<file path="config.mk">
export PLATFORM = ihp-sg13g2
export DESIGN_NAME = alu_md
export DESIGN_NICKNAME = d
export VERILOG_FILES = /design/src/rtl/alu_md_pkg.sv /design/src/rtl/md_abs_neg.sv /design/src/rtl/alu_md.sv
export SDC_FILE = /design/constraint.sdc
export NUM_CORES = 1
export LEC_CHECK = 0
export BUFFER_PORTS_ARGS = -buffer_cell sg13g2_buf_2
export CORE_ASPECT_RATIO = 1.5
export CORE_MARGIN = 22
export CORE_UTILIZATION = 25
export DETAILED_ROUTE_END_ITERATION = 7
export GPL_TIMING_DRIVEN = 0
export MAX_ROUTING_LAYER = Metal4
export PLACE_DENSITY = 0.38
export RECOVER_POWER = 50
export SYNTH_ARGS = -nofsm -noshare
export SYNTH_HDL_FRONTEND = slang
export SYNTH_HIERARCHICAL = 1
export SYNTH_SLANG_ARGS = --single-unit
</file>
<file path="constraint.sdc">
create_clock -name clk -period 4.85 [get_ports clk]
set_input_delay 0.7275 -clock clk [delete_from_list [all_inputs] [get_ports clk]]
set_output_delay 0.7275 -clock clk [all_outputs]
set_load 0.02 [all_outputs]
</file>
<file path="src/rtl/alu_md_pkg.sv">
// alu_md_pkg: op encodings, FSM states and counter sizing shared by the multiply/divide unit.
package alu_md_pkg;
   localparam logic [1:0] OP_MULTU = 2'b00;
   localparam logic [1:0] OP_MULT  = 2'b01;
   localparam logic [1:0] OP_DIVU  = 2'b10;
   localparam logic [1:0] OP_DIV   = 2'b11;
   typedef enum logic [1:0] {S_IDLE, S_CALC, S_FIX, S_DONE} md_state_e;
   function automatic int cnt_w(input int w);
      return $clog2(w + 1);
   endfunction
endpackage

</file>
<file path="src/rtl/md_abs_neg.sv">
// md_abs_neg: conditional two's-complement negation, used for operand magnitudes and result sign fix.
module md_abs_neg #(
   parameter int WIDTH = 32
) (
   input  logic             i_neg,
   input  logic [WIDTH-1:0] i_x,
   output logic [WIDTH-1:0] o_y
);
   assign o_y = i_neg ? -i_x : i_x;
endmodule

</file>
<file path="src/rtl/alu_md.sv">
// alu_md: iterative radix-2 MULT/MULTU/DIV/DIVU unit producing the HI/LO pair.
// Divider built only with ALU_MD_DIV_EN; without it DIV/DIVU finish in one cycle with zero results.
module alu_md
   import alu_md_pkg::*;
#(
   parameter int WIDTH = 32
) (
   input  logic             clk,
   input  logic             rst_n,
   input  logic             start,
   input  logic [1:0]       op,
   input  logic [WIDTH-1:0] a,
   input  logic [WIDTH-1:0] b,
   output logic             busy,
   output logic             done,
   output logic [WIDTH-1:0] hi,
   output logic [WIDTH-1:0] lo,
   output logic             div_zero
);
   localparam int CNT_W = cnt_w(WIDTH);
   md_state_e          r_state, w_next;
   logic [CNT_W-1:0]   r_cnt;
   logic               r_sq, r_short, r_dz;
   logic [WIDTH-1:0]   r_b, r_hi, r_lo, w_abs_a, w_abs_b, w_hi;
   logic [2*WIDTH-1:0] r_acc, w_fix_in, w_fix;
   logic [WIDTH:0]     w_madd;
   logic               w_accept, w_is_div, w_sgn, w_short;
   assign w_accept = start && (r_state == S_IDLE || r_state == S_DONE);
   assign w_is_div = (op == OP_DIVU) || (op == OP_DIV);
   assign w_sgn    = (op == OP_MULT) || (op == OP_DIV);
   assign w_madd   = {1'b0, r_acc[2*WIDTH-1:WIDTH]} + (r_acc[0] ? {1'b0, r_b} : '0);
   md_abs_neg #(.WIDTH(WIDTH)) u_abs_a (.i_neg(w_sgn && a[WIDTH-1]), .i_x(a), .o_y(w_abs_a));
   md_abs_neg #(.WIDTH(WIDTH)) u_abs_b (.i_neg(w_sgn && b[WIDTH-1]), .i_x(b), .o_y(w_abs_b));
   md_abs_neg #(.WIDTH(2*WIDTH)) u_fix (.i_neg(r_sq), .i_x(w_fix_in), .o_y(w_fix));
`ifdef ALU_MD_DIV_EN
   logic               r_mul, r_sr;
   logic [WIDTH:0]     r_rem, w_sh, w_diff;
   logic [WIDTH-1:0]   w_rem_fix;
   assign w_short  = w_is_div && (b == '0);
   assign w_sh     = {r_rem[WIDTH-1:0], r_acc[WIDTH-1]};
   assign w_diff   = w_sh - {1'b0, r_b};
   // quotient lives in the low half of the accumulator, so one 2*WIDTH negator serves both ops
   assign w_fix_in = r_mul ? r_acc : {{WIDTH{1'b0}}, r_acc[WIDTH-1:0]};
   assign w_hi     = r_mul ? w_fix[2*WIDTH-1:WIDTH] : w_rem_fix;
   md_abs_neg #(.WIDTH(WIDTH)) u_rem (.i_neg(r_sr), .i_x(r_rem[WIDTH-1:0]), .o_y(w_rem_fix));
`else
   assign w_short  = w_is_div;
   assign w_fix_in = r_acc;
   assign w_hi     = w_fix[2*WIDTH-1:WIDTH];
`endif
   always_ff @(posedge clk or negedge rst_n)
      if (!rst_n) r_state <= S_IDLE;
      else r_state <= w_next;
   always_comb begin
      w_next = r_state;
      if (w_accept) w_next = w_short ? S_DONE : S_CALC;
      else if (r_state == S_CALC && r_cnt == CNT_W'(1)) w_next = S_FIX;
      else if (r_state == S_FIX) w_next = S_DONE;
      else if (r_state == S_DONE) w_next = S_IDLE;
   end
   always_ff @(posedge clk or negedge rst_n)
      if (!rst_n) begin
         r_cnt   <= '0;
         r_sq    <= 1'b0;
         r_short <= 1'b0;
         r_b     <= '0;
         r_acc   <= '0;
         r_hi    <= '0;
         r_lo    <= '0;
         r_dz    <= 1'b0;
`ifdef ALU_MD_DIV_EN
         r_mul   <= 1'b0;
         r_sr    <= 1'b0;
         r_rem   <= '0;
`endif
      end else if (w_accept) begin
         r_cnt   <= CNT_W'(WIDTH);
         r_sq    <= w_sgn && (a[WIDTH-1] ^ b[WIDTH-1]);
         r_short <= w_short;
         r_b     <= w_abs_b;
         r_acc   <= {{WIDTH{1'b0}}, w_abs_a};
`ifdef ALU_MD_DIV_EN
         r_mul   <= !w_is_div;
         r_sr    <= w_sgn && a[WIDTH-1];
         r_rem   <= '0;
         if (w_short) begin
            r_hi <= a;
            r_lo <= '1;
            r_dz <= 1'b1;
         end
`else
         if (w_short) begin
            r_hi <= '0;
            r_lo <= '0;
            r_dz <= 1'b0;
         end
`endif
      end else if (r_state == S_CALC) begin
         r_cnt <= r_cnt - CNT_W'(1);
`ifdef ALU_MD_DIV_EN
         if (r_mul) r_acc <= {w_madd, r_acc[WIDTH-1:1]};
         else begin
            r_acc <= {r_acc[2*WIDTH-1:WIDTH], r_acc[WIDTH-2:0], ~w_diff[WIDTH]};
            r_rem <= w_diff[WIDTH] ? w_sh : w_diff;
         end
`else
         r_acc <= {w_madd, r_acc[WIDTH-1:1]};
`endif
      end else if (r_state == S_FIX) begin
         r_hi <= w_hi;
         r_lo <= w_fix[WIDTH-1:0];
         r_dz <= 1'b0;
      end
   // a start accepted in the DONE cycle keeps busy high with no gap
   assign busy     = (r_state == S_CALC) || (r_state == S_FIX) || (r_state == S_DONE && (r_short || start));
   assign done     = (r_state == S_DONE);
   assign hi       = r_hi;
   assign lo       = r_lo;
   assign div_zero = r_dz;
endmodule

</file>
# Word level (Yosys, flattened, before mapping)
# Cells that the tools add are included.
[classes]
n_addsub = 5
n_mul = 0
n_div = 0
magnitude_cmp = 0
eq_ne = 9
n_shift = 0
mux = 24
bitwise = 1
reduce_logical = 17
[op_table]
columns = ["cell", "n"]
rows = [
  ["32-bit 2-to-1 mux", 10],
  ["64-bit 2-to-1 mux", 3],
  ["32-bit negation", 2],
  ["64-bit negation", 1],
  ["32-bit by 32-bit adder with 33-bit output", 1],
  ["6-bit 2-to-1 mux", 2],
  ["2-bit 2-to-1 mux", 5],
  ["2-bit equality test (second input constant)", 4],
  ["6-bit by 1-bit equality test with 1-bit output (second input constant)", 1],
  ["1-bit logical AND", 6],
  ["1-bit logical OR", 6],
  ["6-bit by 1-bit subtractor with 6-bit output (second input constant)", 1],
  ["2-bit by 1-bit equality test with 1-bit output (second input constant)", 2],
  ["1-bit 2-to-1 mux", 4],
  ["2-bit nonzero test", 2],
  ["4-bit nonzero test", 1],
  ["3-bit AND reduction", 1],
  ["2-bit zero test", 1],
  ["2-bit by 1-bit != test with 1-bit output (second input constant)", 1],
  ["2-bit != test (second input constant)", 1],
  ["1-bit bitwise XOR", 1],
]
[word_totals]
reg_bits = 171
latch_bits = 0
ram_bits = 0
mem_bits_ro = 0
input_bits = 69
output_inout_bits = 67
elab_cells = 65
mem_count = 0

# Logic depth before layout (Yosys ltp)
# Gate-level depths: netlist of the first run.
[depth]
ltp_word = 5
mapped_depth = 15
ltp_nobuf = 11

# Cells and area by module
# The synthesis of the first run kept the hierarchy.
[by_module_without_submodules]
columns = ["module", "n_inst", "cells_each", "area_each_um2"]
rows = [
  ["alu_md", 1, 1165, 17760.1],
  ["md_abs_neg (u_fix)", 1, 291, 2970.2],
  ["md_abs_neg (u_abs_a ...)", 2, 96, 1065.1],
]

# Worst setup path after synthesis of the first run
# OpenSTA, ideal clock, no wires.
[synth_timing]
kind = "reg2reg"
start = "register r_acc[32]"
end = "register r_acc[58]"
setup_ns = 0.127
arrival_time_ns = 1.822
slack_ns = 2.902
stages_incl_launch_ff = 15
n_path_buf = 3
period_less_slack_ns = 1.948
cell_sequence = "dfrbpq_1 a21o_1 a221oi_1 o21ai_1 and2_1 buf_4 o21ai_1 buf_4 a221oi_1 or2_1 buf_4 o21ai_1 a221oi_1 mux2_1 o21ai_1"
[synth_between]
elab_chain_cells = 3
[synth_rtl]
columns = ["item", "line_no", "text"]
rows = [
  ["start, declared", "alu_md.sv:25", "logic [2*WIDTH-1:0] r_acc, w_fix_in, w_fix;"],
  ["start signal, assigned", "alu_md.sv:81", "r_acc <= {{WIDTH{1'b0}}, w_abs_a};"],
  ["start signal, assigned", "alu_md.sv:107", "r_acc <= {w_madd, r_acc[WIDTH-1:1]};"],
  ["32-bit by 32-bit adder with 33-bit output", "alu_md.sv:31", "assign w_madd = {1'b0, r_acc[2*WIDTH-1:WIDTH]} + (r_acc[0] ? {1'b0, r_b} : '0);"],
  ["64-bit 2-to-1 mux", "alu_md.sv:98", "end else if (r_state == S_CALC) begin"],
  ["64-bit 2-to-1 mux", "alu_md.sv:76", "end else if (w_accept) begin"],
]
# Every way passes these cells. The select of a mux whose other input is x is not followed.
# A chain may end at the register's enable or synchronous reset.

# Final worst setup path of the first run
[layout_timing]
start = "register r_acc[0]"
end = "register r_acc[60]"
[layout_between]
elab_chain_cells = 4
[layout_rtl]
columns = ["item", "line_no"]
rows = [
  ["32-bit 2-to-1 mux", "alu_md.sv:31"],
  ["32-bit by 32-bit adder with 33-bit output", "alu_md.sv:31"],
  ["64-bit 2-to-1 mux", "alu_md.sv:98"],
  ["64-bit 2-to-1 mux", "alu_md.sv:76"],
]
# Every way passes these cells. The select of a mux whose other input is x is not followed.

==> metrics.md, run 1 <==
| Metric | Value |
|---|---|
| Reg-to-Reg Start | `r_acc[0]` |
| Number of global-route vias before repair | `12910` |
| Clock root cell | `buf_16` |
| TritonRoute pass-1 iters | `4` |
| CTS Sinks | `170` |
| Crit start category | `flip-flop` |
| Wire length on Metal2 | `39.84 mm` |
| Die area | `120600 um2` |
| Pwr/cell area | `342.5 nW/um2` |
| Routed wl Metal4 | `3.192 mm` |
| Routed wire length | `72.71 mm` |
| CTS tree | `done` |
| Post-DP HPWL | `60.10 mm` |
| Share of layout cells above drive strength 1 | `9.036%` |
| Cell Area, Synth | `22870 um2` |
| Failing checks | `max-fanout violations` |
| Row cnt | `97` |
| Least-Margin Pin Slew | `0.6976 ns` |
| Gr ovfl total | `0` |
| Status | `complete, but fails checks` |
| Vias | `12940` |
| Synth Net Count | `1717` |
| Ports | `136` |
| Sequential cell area fraction in the yosys report | `36.43%` |
| Crit Path Max Fanout | `8` |
| Crit path DAT | `4.29 ns` |
| DRC | `0` |
| Setup TNS | `0 ns` |
| Diode count | `0` |
| H-tree depth | `5` |
| Origin of the worst setup path | `r_acc[0]` |
| Clk buf depth | `3` |
| Total power | `9307 uW` |
| Maximum VDD drop | `5.224 mV` |
| RSZ-0062 raised after global routing | `no` |
| #FFs+latches synth | `170` |
| Clock Latency Late Sink | `0.31 ns` |
| Crit Path Class | `flip-flop to flip-flop` |
| Die Ht | `414.4 um` |
| Post-cts resize count | `0` |
| Leak | `4.068 uW` |
| Count of final setup violators | `0` |
| Iteration-0 DRC Markers | `913` |
| Reg2Reg Capture Point | `r_acc[60]` |
| Layout Nets | `2031` |
| Critical Path RT | `5.02 ns` |
| Maxcap violations | `0` |
| # Taps | `0` |
| GRT Util Overall | `10.91%` |
| Metal3 Routed Length | `29.68 mm` |
| Post-CTS Hold Buffers | `0` |
| Post-CTS Setup Repair Bufs | `0` |
| CP endpoint | `r_acc[60]` |
| Clock skew | `0.01269 ns` |
| Post-Syn Instances | `1648` |
| Initial antenna violation count | `0` |
| Worst Reg-to-Reg Cells | `18` |
| CP Capture Type | `flip-flop` |
| CTS clk-pin slew, worst paths | `0.02 ns` |
| Final-report max-slew violation count | `0` |
| Total core area | `90460 um2` |
| Tcrit/Tclk final | `84.97%` |
| First-pass GRT wire length | `104.0 mm` |
| Initial Util | `25.28%` |
| Max Fclk | `242.7 MHz` |
| Final hold viol count | `0` |
| Syn Area/Cell | `13.87 um2` |
| Worst min-delay path category | `flip-flop to flip-flop` |
| Reg2Reg Setup Slack | `0.73 ns` |
| DR vias/cell | `6.567` |
| Largest net degree at the start of global routing | `17` |
| Area grow syn2layout | `18.85%` |
| Max-Slew Margin vs Limit | `72.18%` |
| Synth warn | `6` |
| Num CTS Buffers | `49` |
| Port bufs | `134` |
| Routed len/inst | `36.91 um` |
| Die X | `290.9 um` |
| Synth unique cells | `37` |
| Final GP Congestion | `0.6565` |
| Max-fanout violation count | `1` |
| DRT antenna net count | `0` |
| Minimum clock period | `4.121 ns` |
routing by layer:
| layer | share of wire (%) | vias to the layer above | global-route usage, % |
|---|---|---|---|
| Metal5 | 0 | - | - |
| Metal4 | 4.4 | 0 | 0.4642 |
| Metal3 | 41 | 365 | 11.41 |
| Metal2 | 55 | 6125 | 20.72 |
| Metal1 | - | 6447 | - |
worst min path at each step:
stage	start	slack [ns]	to	cells past startpoint
2_1_floorplan	r_acc[4]	0.28	r_acc[4]	2
3_3_place_gp	lo[18]	0.29	lo[18]	2
5_1_grt	lo[6]	0.30	lo[6]	2
4_1_cts	lo[19]	0.30	lo[19]	2
3_5_place_dp	lo[19]	0.29	lo[19]	2
6_report	lo[4]	0.29	lo[4]	2
synthesized netlist by cell type:
cell type  instances  area (um2)
nand4_1           44       479.0
nor4_2             5       108.9
nand2b_1          34       308.4
buf_1             98       711.2
mux2_1            29       526.2
or3_1             13       165.1
nor2_1            95       689.5
or2_1             48       435.5
a21o_1            17       215.9
buf_8             10       235.9
xor2_1            20       290.3
nand3_1           61       553.4
or4_2              4       65.32
a21oi_2            2       29.03
and4_1             3       43.55
inv_1            103       560.6
nor3_2             1       16.33
nand2_1          206        1495
and3_1            12       152.4
nand3b_1           8       101.6
and2_1            27       244.9
nor4_1            25       272.2
nor2b_1           20       181.4
nand2_2            2       21.77
or4_1             15       217.7
nor3_1            28       254.0
a22oi_1          123        1334
buf_4             11       159.7
xnor2_1          148        2148
or2_2              4       43.55
buf_2             20       181.4
inv_2              1       7.258
tielo              1       7.258
o21ai_1          178        1615
a221oi_1          18       261.3
a21oi_1           44       399.2
dfrbpq_1         170        8328
cell usage in the layout, fill, tap and decap left out, types with 10 or more instances in the layout:
master      n
or4_1      15
dfrbpq_1  170
a21oi_1    44
inv_1     113
and2_1     27
a21o_1     17
and3_1     12
buf_4      11
buf_1     292
buf_2      89
buf_8      10
xnor2_1   148
a221oi_1   18
a22oi_1   123
nor2_1     95
nand3_1    61
xor2_1     20
nand2_1   206
mux2_1     29
nand4_1    44
or3_1      13
nor3_1     28
buf_16     49
nor4_1     25
nor2b_1    20
nand2b_1   34
o21ai_1   178
or2_1      48
power breakdown:
group          total, uW  internal, uW  switching [uW]
sequential          3150          2770             386
combinational       4090          1620            2470
clock               2060          1470             590
critical path: stages, from the launching register on:
cell and delay, ns:
dfrbpq_1 0.23, buf_4 0.16, buf_4 0.11, buf_1 0.26, buf_4 0.19, buf_1 0.25, buf_2 0.17, buf_1 0.27
buf_2 0.22, buf_1 0.24, buf_1 0.21, buf_1 0.27, buf_1 0.21, buf_1 0.29, buf_1 0.22, buf_1 0.32
nand4_1 0.15, a21o_1 0.14, nand3_1 0.05
through the flow:
step	std cells	hold slack, ns	setup slack, ns	utilization [%]	area, um2
2_1_floorplan	1648	0.2769	2.902	-	22870
3_3_place_gp	1782	0.2874	1.377	26.62	24080
3_5_place_dp	1911	0.2908	0.7385	27.65	25020
4_1_cts	1970	0.2975	0.6916	30.17	27290
5_1_grt	1970	0.3026	0.4607	30.04	27180
6_report	1970	0.2937	0.7289	30.04	27180
state kept, by name (all words and copies together), names as in the netlist:
name / count
r_acc: 64
hi: 32
lo: 32
r_b: 32
r_cnt: 6
r_state: 2
r_short: 1
r_sq: 1
logic make-up after synthesis:
kind of cell	after synthesis	synth area share (%)
simple gates	655	25.59
compound gates	382	16.86
buf+inv	243	8.119
flops	170	36.43
xor+xnor	168	10.67
mux	29	2.302
other cells	1	0.03175
cell type report:
type                       count  area [um2]
inverter                     104       567.9
clock buffer                  49        2223
buffer                       139        1288
clock inverter                10       54.43
timing repair buffer         263        2034
tie                            1       7.258
multi-input combinational   1234       12670
sequential                   170        8328
fill                        6233       63290
Power figures use the tool's default switching activity.
==> run 2: changes to the inputs <==
--- a/config.mk
+++ b/config.mk
@@ -12,7 +12,7 @@
 export DETAILED_ROUTE_END_ITERATION = 7
 export GPL_TIMING_DRIVEN = 0
 export MAX_ROUTING_LAYER = Metal4
-export PLACE_DENSITY = 0.38
+export PLACE_DENSITY = 0.39
 export RECOVER_POWER = 50
 export SYNTH_ARGS = -nofsm -noshare
 export SYNTH_HDL_FRONTEND = slang
==> constraint.sdc (replaced) <==
create_clock -name clk -period 3.51 [get_ports clk]
set_input_delay 0.5265 -clock clk [delete_from_list [all_inputs] [get_ports clk]]
set_output_delay 0.5265 -clock clk [all_outputs]
set_load 0.02 [all_outputs]
==> metrics.md, run 2 (synthesized netlist as in run 1, its figures left out) <==
| Metric | Value |
|---|---|
| Max-Slew Margin vs Limit | `75.67% (was 72.18%)` |
| Max reg flops | `64 (unchanged)` |
| Clock root cell | `buf_16 (unchanged)` |
| H-tree depth | `5 (unchanged)` |
| Status | `complete, but fails checks (unchanged)` |
| Number of global-route vias before repair | `12920 (was 12910)` |
| Routed wire length | `71.04 mm (was 72.71 mm)` |
| Post-route cell area | `27200 um2 (was 27180 um2)` |
| Least-Margin Pin Slew | `0.6099 ns (was 0.6976 ns)` |
| Leak | `4.066 uW (was 4.068 uW)` |
| Reg with most FFs | `r_acc (unchanged)` |
| Maxcap violations | `0 (unchanged)` |
| Failing checks | `max-fanout violations (unchanged)` |
| Final hold viol count | `0 (unchanged)` |
| Maximum VDD drop | `11.14 mV (was 5.224 mV)` |
| HP Start | `lo[3] (was lo[4])` |
| Die X | `290.9 um (unchanged)` |
| Util after Layout | `30.07% (was 30.04%)` |
| Wire length on Metal2 | `38.13 mm (was 39.84 mm)` |
| Area grow syn2layout | `18.97% (was 18.85%)` |
| Most common cell after layout, fill and taps aside | `buf_1 (unchanged)` |
| Crit Path Class | `flip-flop to flip-flop (unchanged)` |
| Count of final setup violators | `0 (unchanged)` |
| Total power | `12840 uW (was 9307 uW)` |
| Clk buf depth | `3 (unchanged)` |
| Largest net degree at the start of global routing | `17 (unchanged)` |
| Post-DP HPWL | `58.99 mm (was 60.10 mm)` |
| CP Capture Type | `flip-flop (unchanged)` |
| First-pass GRT wire length | `102.5 mm (was 104.0 mm)` |
| Final-report max-slew violation count | `0 (unchanged)` |
| Gr ovfl total | `0 (unchanged)` |
| Ports | `136 (unchanged)` |
| Multi-input logic area | `12670 um2 (unchanged)` |
| Post-CTS Hold Buffers | `0 (unchanged)` |
| Num CTS Buffers | `49 (unchanged)` |
| Clock skew | `0.008677 ns (was 0.01269 ns)` |
| Setup TNS | `0 ns (unchanged)` |
| Commonest cells after routing, fill and taps aside | `288 x buf_1, 206 x nand2_1, 178 x o21ai_1, 170 x dfrbpq_1, 148 x xnor2_1 (was 292 x buf_1, 206 x nand2_1, 178 x o21ai_1, 170 x dfrbpq_1, 148 x xnor2_1)` |
| Routed len/inst | `36.02 um (was 36.91 um)` |
| Diode count | `0 (unchanged)` |
| Max-fanout violation count | `1 (unchanged)` |
| Tcrit/Tclk final | `93.16% (was 84.97%)` |
| Crit Path Max Fanout | `8 (unchanged)` |
| Share of layout cells above drive strength 1 | `9.331% (was 9.036%)` |
| # Taps | `0 (unchanged)` |
| Iteration-0 DRC Markers | `785 (was 913)` |
| Row cnt | `97 (unchanged)` |
| Clock Latency Late Sink | `0.30 ns (was 0.31 ns)` |
| DRC | `0 (unchanged)` |
| Routed wl Metal4 | `3.646 mm (was 3.192 mm)` |
| Placed Area | `25030 um2 (was 25020 um2)` |
| RSZ-0062 raised after global routing | `no (unchanged)` |
| CTS Sinks | `170 (unchanged)` |
| Crit path DAT | `3.45 ns (was 4.29 ns)` |
| Total core area | `90460 um2 (unchanged)` |
| Layout Nets | `2033 (was 2031)` |
| # fillers | `6247 (was 6233)` |
| TritonRoute pass-1 iters | `5 (was 4)` |
| CTS tree | `done (unchanged)` |
| Minimum clock period | `3.270 ns (was 4.121 ns)` |
| Final GP Congestion | `0.6576 (was 0.6565)` |
| Worst min-delay path category | `flip-flop to flip-flop (unchanged)` |
| DRT antenna net count | `0 (unchanged)` |
| Initial Util | `25.28% (unchanged)` |
| Reg-to-Reg Start | `r_acc[0] (unchanged)` |
| Die Ht | `414.4 um (unchanged)` |
| DR vias/cell | `6.561 (was 6.567)` |
| Pwr/cell area | `472.1 nW/um2 (was 342.5 nW/um2)` |
| Port bufs | `134 (unchanged)` |
| FF/Latch Area | `8328 um2 (unchanged)` |
| Initial antenna violation count | `0 (unchanged)` |
| Die area | `120600 um2 (unchanged)` |
| Origin of the worst setup path | `r_acc[0] (unchanged)` |
| Critical Path RT | `3.69 ns (was 5.02 ns)` |
| Crit start category | `flip-flop (unchanged)` |
| CTS clk-pin slew, worst paths | `0.02 ns (about the same)` |
| Max Fclk | `305.8 MHz (was 242.7 MHz)` |
| GRT Util Overall | `10.69% (was 10.91%)` |
| Vias | `12940 (about the same)` |
| Metal3 Routed Length | `29.26 mm (was 29.68 mm)` |
## run 2: changes by cell type in the layout (fill, tap and decap cells not counted), sizes merged
cell / change
buf: +2
## run 2: per-layer routing
layer   GRT usage, %  vias up  part of all wire (%)
Metal3         11.35      405                    41
Metal4        0.3928        0                   5.1
Metal5             -        -                     0
Metal2         20.14     6074                    54
Metal1             -     6459                     -
## run 2: per-stage QoR
step	std cells	setup WS [ns]	hold slack, ns
final	1972	0.2401	0.2956
after global routing	1972	0.01618	0.3067
after CTS	1972	0.06821	0.2994
after detailed placement	1913	-0.4549	0.2923
after global placement	1782	0.2701	0.2853
after floorplan	1648	1.562	0.2769
## run 2: final timing paths
| kind | endpoint | slack, ns | cells after the start |
|---|---|---|---|
| worst min-delay path | lo[3] | 0.30 | 2 |
| worst max-delay path | r_acc[49] | 0.24 | 18 |
| max in group asynchronous | r_acc[21] | 2.07 | 5 |
| worst max register to register | r_acc[49] | 0.24 | 18 |
| min in group asynchronous | r_acc[44] | 0.87 | 3 |
| worst min register to register | lo[3] | 0.30 | 2 |
## run 2: report_power, final
group          total [uW]  internal (uW)  switching, uW
logic                5640           2240           3400
clock network        2850           2030            820
registers            4350           3820            530
total               12800           8090           4750
## run 2: critical path, cell delays in order, from the launching register on
cell      delay, ns
dfrbpq_1       0.22
buf_4          0.16
buf_4          0.12
buf_2          0.16
buf_4          0.14
buf_1          0.23
buf_2          0.16
buf_2          0.17
buf_2          0.18
buf_2          0.18
buf_1          0.18
buf_2          0.20
buf_1          0.16
buf_2          0.19
buf_1          0.15
buf_2          0.21
nand4_1        0.14
a21o_1         0.14
nand4_1        0.04
## run 2: timing repair
action	4_1_cts	5_1_grt
pin swaps	0	0
gates cloned	0	0
gates resized for setup	5	1
setup buffers	0	0
setup endpoints to repair	15	6
## run 2: layout make-up
cell class / count / share of cell area (%)
clock buffers: 49 / 8.171
multi-input cells: 1234 / 46.59
tie cells: 1 / 0.02668
flip-flops and latches: 170 / 30.62
clock inverters: 10 / 0.2001
inverters: 104 / 2.088
plain buffers: 139 / 4.736
repair buffers: 265 / 7.571
==> run 3: changes to the inputs <==
--- a/config.mk
+++ b/config.mk
@@ -7,13 +7,12 @@
 export LEC_CHECK = 0
 export BUFFER_PORTS_ARGS = -buffer_cell sg13g2_buf_2
 export CORE_ASPECT_RATIO = 1.5
-export CORE_MARGIN = 22
 export CORE_UTILIZATION = 25
 export DETAILED_ROUTE_END_ITERATION = 7
 export GPL_TIMING_DRIVEN = 0
 export MAX_ROUTING_LAYER = Metal4
 export PLACE_DENSITY = 0.39
-export RECOVER_POWER = 50
+export RECOVER_POWER = 25
 export SYNTH_ARGS = -nofsm -noshare
 export SYNTH_HDL_FRONTEND = slang
 export SYNTH_HIERARCHICAL = 1
==> metrics.md, run 3 (synthesized netlist as in run 1, its figures left out) <==
| Metric | Value |
|---|---|
| Number of global-route vias before repair | `12750 (was 12920)` |
| Critical Path RT | `3.68 ns (was 3.69 ns)` |
| DRC | `0 (unchanged)` |
| Minimum clock period | `3.127 ns (was 3.270 ns)` |
| Clock skew | `0.01156 ns (was 0.008677 ns)` |
| Crit start category | `flip-flop (unchanged)` |
| Largest net degree at the start of global routing | `17 (unchanged)` |
| Max stage delay cell, worst path | `dfrbpq_1 (was buf_1)` |
| Psw | `4752 uW (was 4745 uW)` |
| Count of final setup violators | `0 (unchanged)` |
| Crit Path Class | `flip-flop to flip-flop (unchanged)` |
| Reg with most FFs | `r_acc (unchanged)` |
| Num CTS Buffers | `49 (unchanged)` |
| Dpl cells | `1912 (was 1913)` |
| Maximum VDD drop | `5.299 mV (was 11.14 mV)` |
| Clock Latency Late Sink | `0.30 ns (about the same)` |
| Maxcap violations | `0 (unchanged)` |
| Final hold viol count | `0 (unchanged)` |
| Comb pwr share | `43.9% (about the same)` |
| Tcrit/Tclk final | `89.10% (was 93.16%)` |
| Worst min-delay path category | `flip-flop to flip-flop (unchanged)` |
| Commonest cells after routing, fill and taps aside | `271 x buf_1, 206 x nand2_1, 178 x o21ai_1, 170 x dfrbpq_1, 148 x xnor2_1 (was 288 x buf_1, 206 x nand2_1, 178 x o21ai_1, 170 x dfrbpq_1, 148 x xnor2_1)` |
| GRT Metal4 Usage | `0.6652% (was 0.3928%)` |
| Max-Slew Margin vs Limit | `74.73% (was 75.67%)` |
| Layer with the highest usage | `Metal2 (unchanged)` |
| Vias | `12940 (about the same)` |
| Post-CTS Setup Repair Bufs | `0 (unchanged)` |
| Clock network power share | `22.3% (was 22.2%)` |
| Diode count | `0 (unchanged)` |
| Pwr/cell area | `472.3 nW/um2 (was 472.1 nW/um2)` |
| Initial antenna violation count | `0 (unchanged)` |
| CTS clk-pin slew, worst paths | `0.02 ns (about the same)` |
| Row cnt | `97 (unchanged)` |
| H-tree depth | `5 (unchanged)` |
| CTS tree | `done (unchanged)` |
| Post-CTS Hold Buffers | `0 (unchanged)` |
| Clock root cell | `buf_16 (unchanged)` |
| Global-route Metal3 utilization | `11.59% (was 11.35%)` |
| Ports | `136 (unchanged)` |
| Crit path DAT | `3.30 ns (was 3.45 ns)` |
| CP max stage delay | `0.23 ns (about the same)` |
| Setup TNS | `0 ns (unchanged)` |
| Fin cells | `1971 (was 1972)` |
| DRT antenna net count | `0 (unchanged)` |
| Sequential power share | `33.9% (about the same)` |
| Clk buf depth | `3 (unchanged)` |
| Status | `complete, but fails checks (unchanged)` |
| First-pass GRT wire length | `101.7 mm (was 102.5 mm)` |
| Crit-path cells | `buf_4, buf_4, buf_2, buf_4, buf_2, buf_2, buf_2, buf_2, buf_2, buf_1, buf_2, buf_1, buf_2, buf_1, buf_4, nand4_1, a21o_1, nand4_1 (was buf_4, buf_4, buf_2, buf_4, buf_1, buf_2, buf_2, buf_2, buf_2, buf_1, buf_2, buf_1, buf_2, buf_1, buf_2, nand4_1, a21o_1, nand4_1)` |
| Layout Nets | `2032 (was 2033)` |
| Die area | `114300 um2 (was 120600 um2)` |
| Least-Margin Pin Slew | `0.6335 ns (was 0.6099 ns)` |
| DR vias/cell | `6.566 (was 6.561)` |
| Metal2 GRT Util | `20.91% (was 20.14%)` |
| Int Power | `8105 uW (was 8093 uW)` |
| Die Ht | `405.4 um (was 414.4 um)` |
| CTS Sinks | `170 (unchanged)` |
| Gr ovfl total | `0 (unchanged)` |
| TritonRoute pass-1 iters | `5 (unchanged)` |
| Failing checks | `max-fanout violations (unchanged)` |
| Routed len/inst | `35.83 um (was 36.02 um)` |
| Sw Ratio | `36.95% (about the same)` |
| Final GP Congestion | `0.6079 (was 0.6576)` |
| GRT Util Overall | `11.10% (was 10.69%)` |
| Die X | `281.9 um (was 290.9 um)` |
| Post-DP HPWL | `58.34 mm (was 58.99 mm)` |
| Max-fanout violation count | `1 (unchanged)` |
| Port bufs | `134 (unchanged)` |
| Routed wire length | `70.62 mm (was 71.04 mm)` |
| Crit Path Max Fanout | `8 (unchanged)` |
| Max Fclk | `319.8 MHz (was 305.8 MHz)` |
| Iteration-0 DRC Markers | `874 (was 785)` |
| CP dominant cell by count | `buf_2 (unchanged)` |
| RSZ-0062 raised after global routing | `no (unchanged)` |
| Total core area | `90290 um2 (was 90460 um2)` |
| Util after Layout | `30.16% (was 30.07%)` |
| Most common cell after layout, fill and taps aside | `buf_1 (unchanged)` |
| # Taps | `0 (unchanged)` |
| Final-report max-slew violation count | `0 (unchanged)` |
| CP Capture Type | `flip-flop (unchanged)` |
| Share of layout cells above drive strength 1 | `10.15% (was 9.331%)` |
| Leak | `4.055 uW (was 4.066 uW)` |
| Initial Util | `25.33% (was 25.28%)` |
| Area grow syn2layout | `19.08% (was 18.97%)` |
| Max reg flops | `64 (unchanged)` |
run 3: changes by cell type in the layout (fill, tap and decap cells not counted):
cell | before | now
buf_1 | 288 | 271
buf_2 | 95 | 110
buf_4 | 11 | 12
run 3: area by class of cell:
class / count / area (um2)
buffer: 139 / 1288
tie: 1 / 7.258
inverter: 104 / 567.9
clock inverter: 10 / 54.43
sequential: 170 / 8328
multi-input combinational: 1234 / 12670
timing repair buffer: 264 / 2087
clock buffer: 49 / 2223
fill: 6222 / 63060
run 3: worst max-delay path: cells and delay by family (launching register included):
| family | cells | cell delay, ns |
|---|---|---|
| simple gates | 2 | 0.14 |
| flops | 1 | 0.23 |
| compound gates | 1 | 0.13 |
| buf+inv | 15 | 2.49 |
run 3: stage by stage:
step,instance area [um2],setup slack [ns],hold WS [ns],power (uW)
detailed placement,25020,-0.5229,0.2922,10080
global placement,24080,0.2971,0.2908,9727
floorplan,22870,1.562,0.2769,8048
CTS,27310,0.1101,0.2990,12980
global route,27230,0.03229,0.3067,13710
finish,27230,0.3828,0.2952,12860
run 3: power groups by stage:
stage	clock network (uW)	registers, uW	logic (uW)
after floorplan	0	4270	3780
after global placement	0	4410	5310
after detailed placement	0	4390	5690
after CTS	2900	4370	5710
after global routing	2990	4450	6280
final	2860	4350	5640
run 3: final timing paths:
| path | from | end | depth (start not counted) | slack, ns |
|---|---|---|---|---|
| worst min-delay path | lo[4] | lo[4] | 2 | 0.30 |
| worst max register to register | r_acc[0] | r_acc[49] | 18 | 0.38 |
| worst min register to register | lo[4] | lo[4] | 2 | 0.30 |
| worst max-delay path | r_acc[0] | r_acc[49] | 18 | 0.38 |
| min in group asynchronous | rst_n | r_acc[3] | 2 | 0.75 |
| max in group asynchronous | rst_n | lo[24] | 5 | 1.94 |
run 3: timing repair:
item,4_1_cts,5_1_grt
pin swaps,0,0
cloned,0,0
endpoints found under the setup margin,16,6
resized for setup,6,2
run 3: layer usage:
layer,up-vias,routed length (um)
Metal5,-,0
Metal2,6101,37690
Metal3,379,28840
Metal1,6461,-
Metal4,0,4090
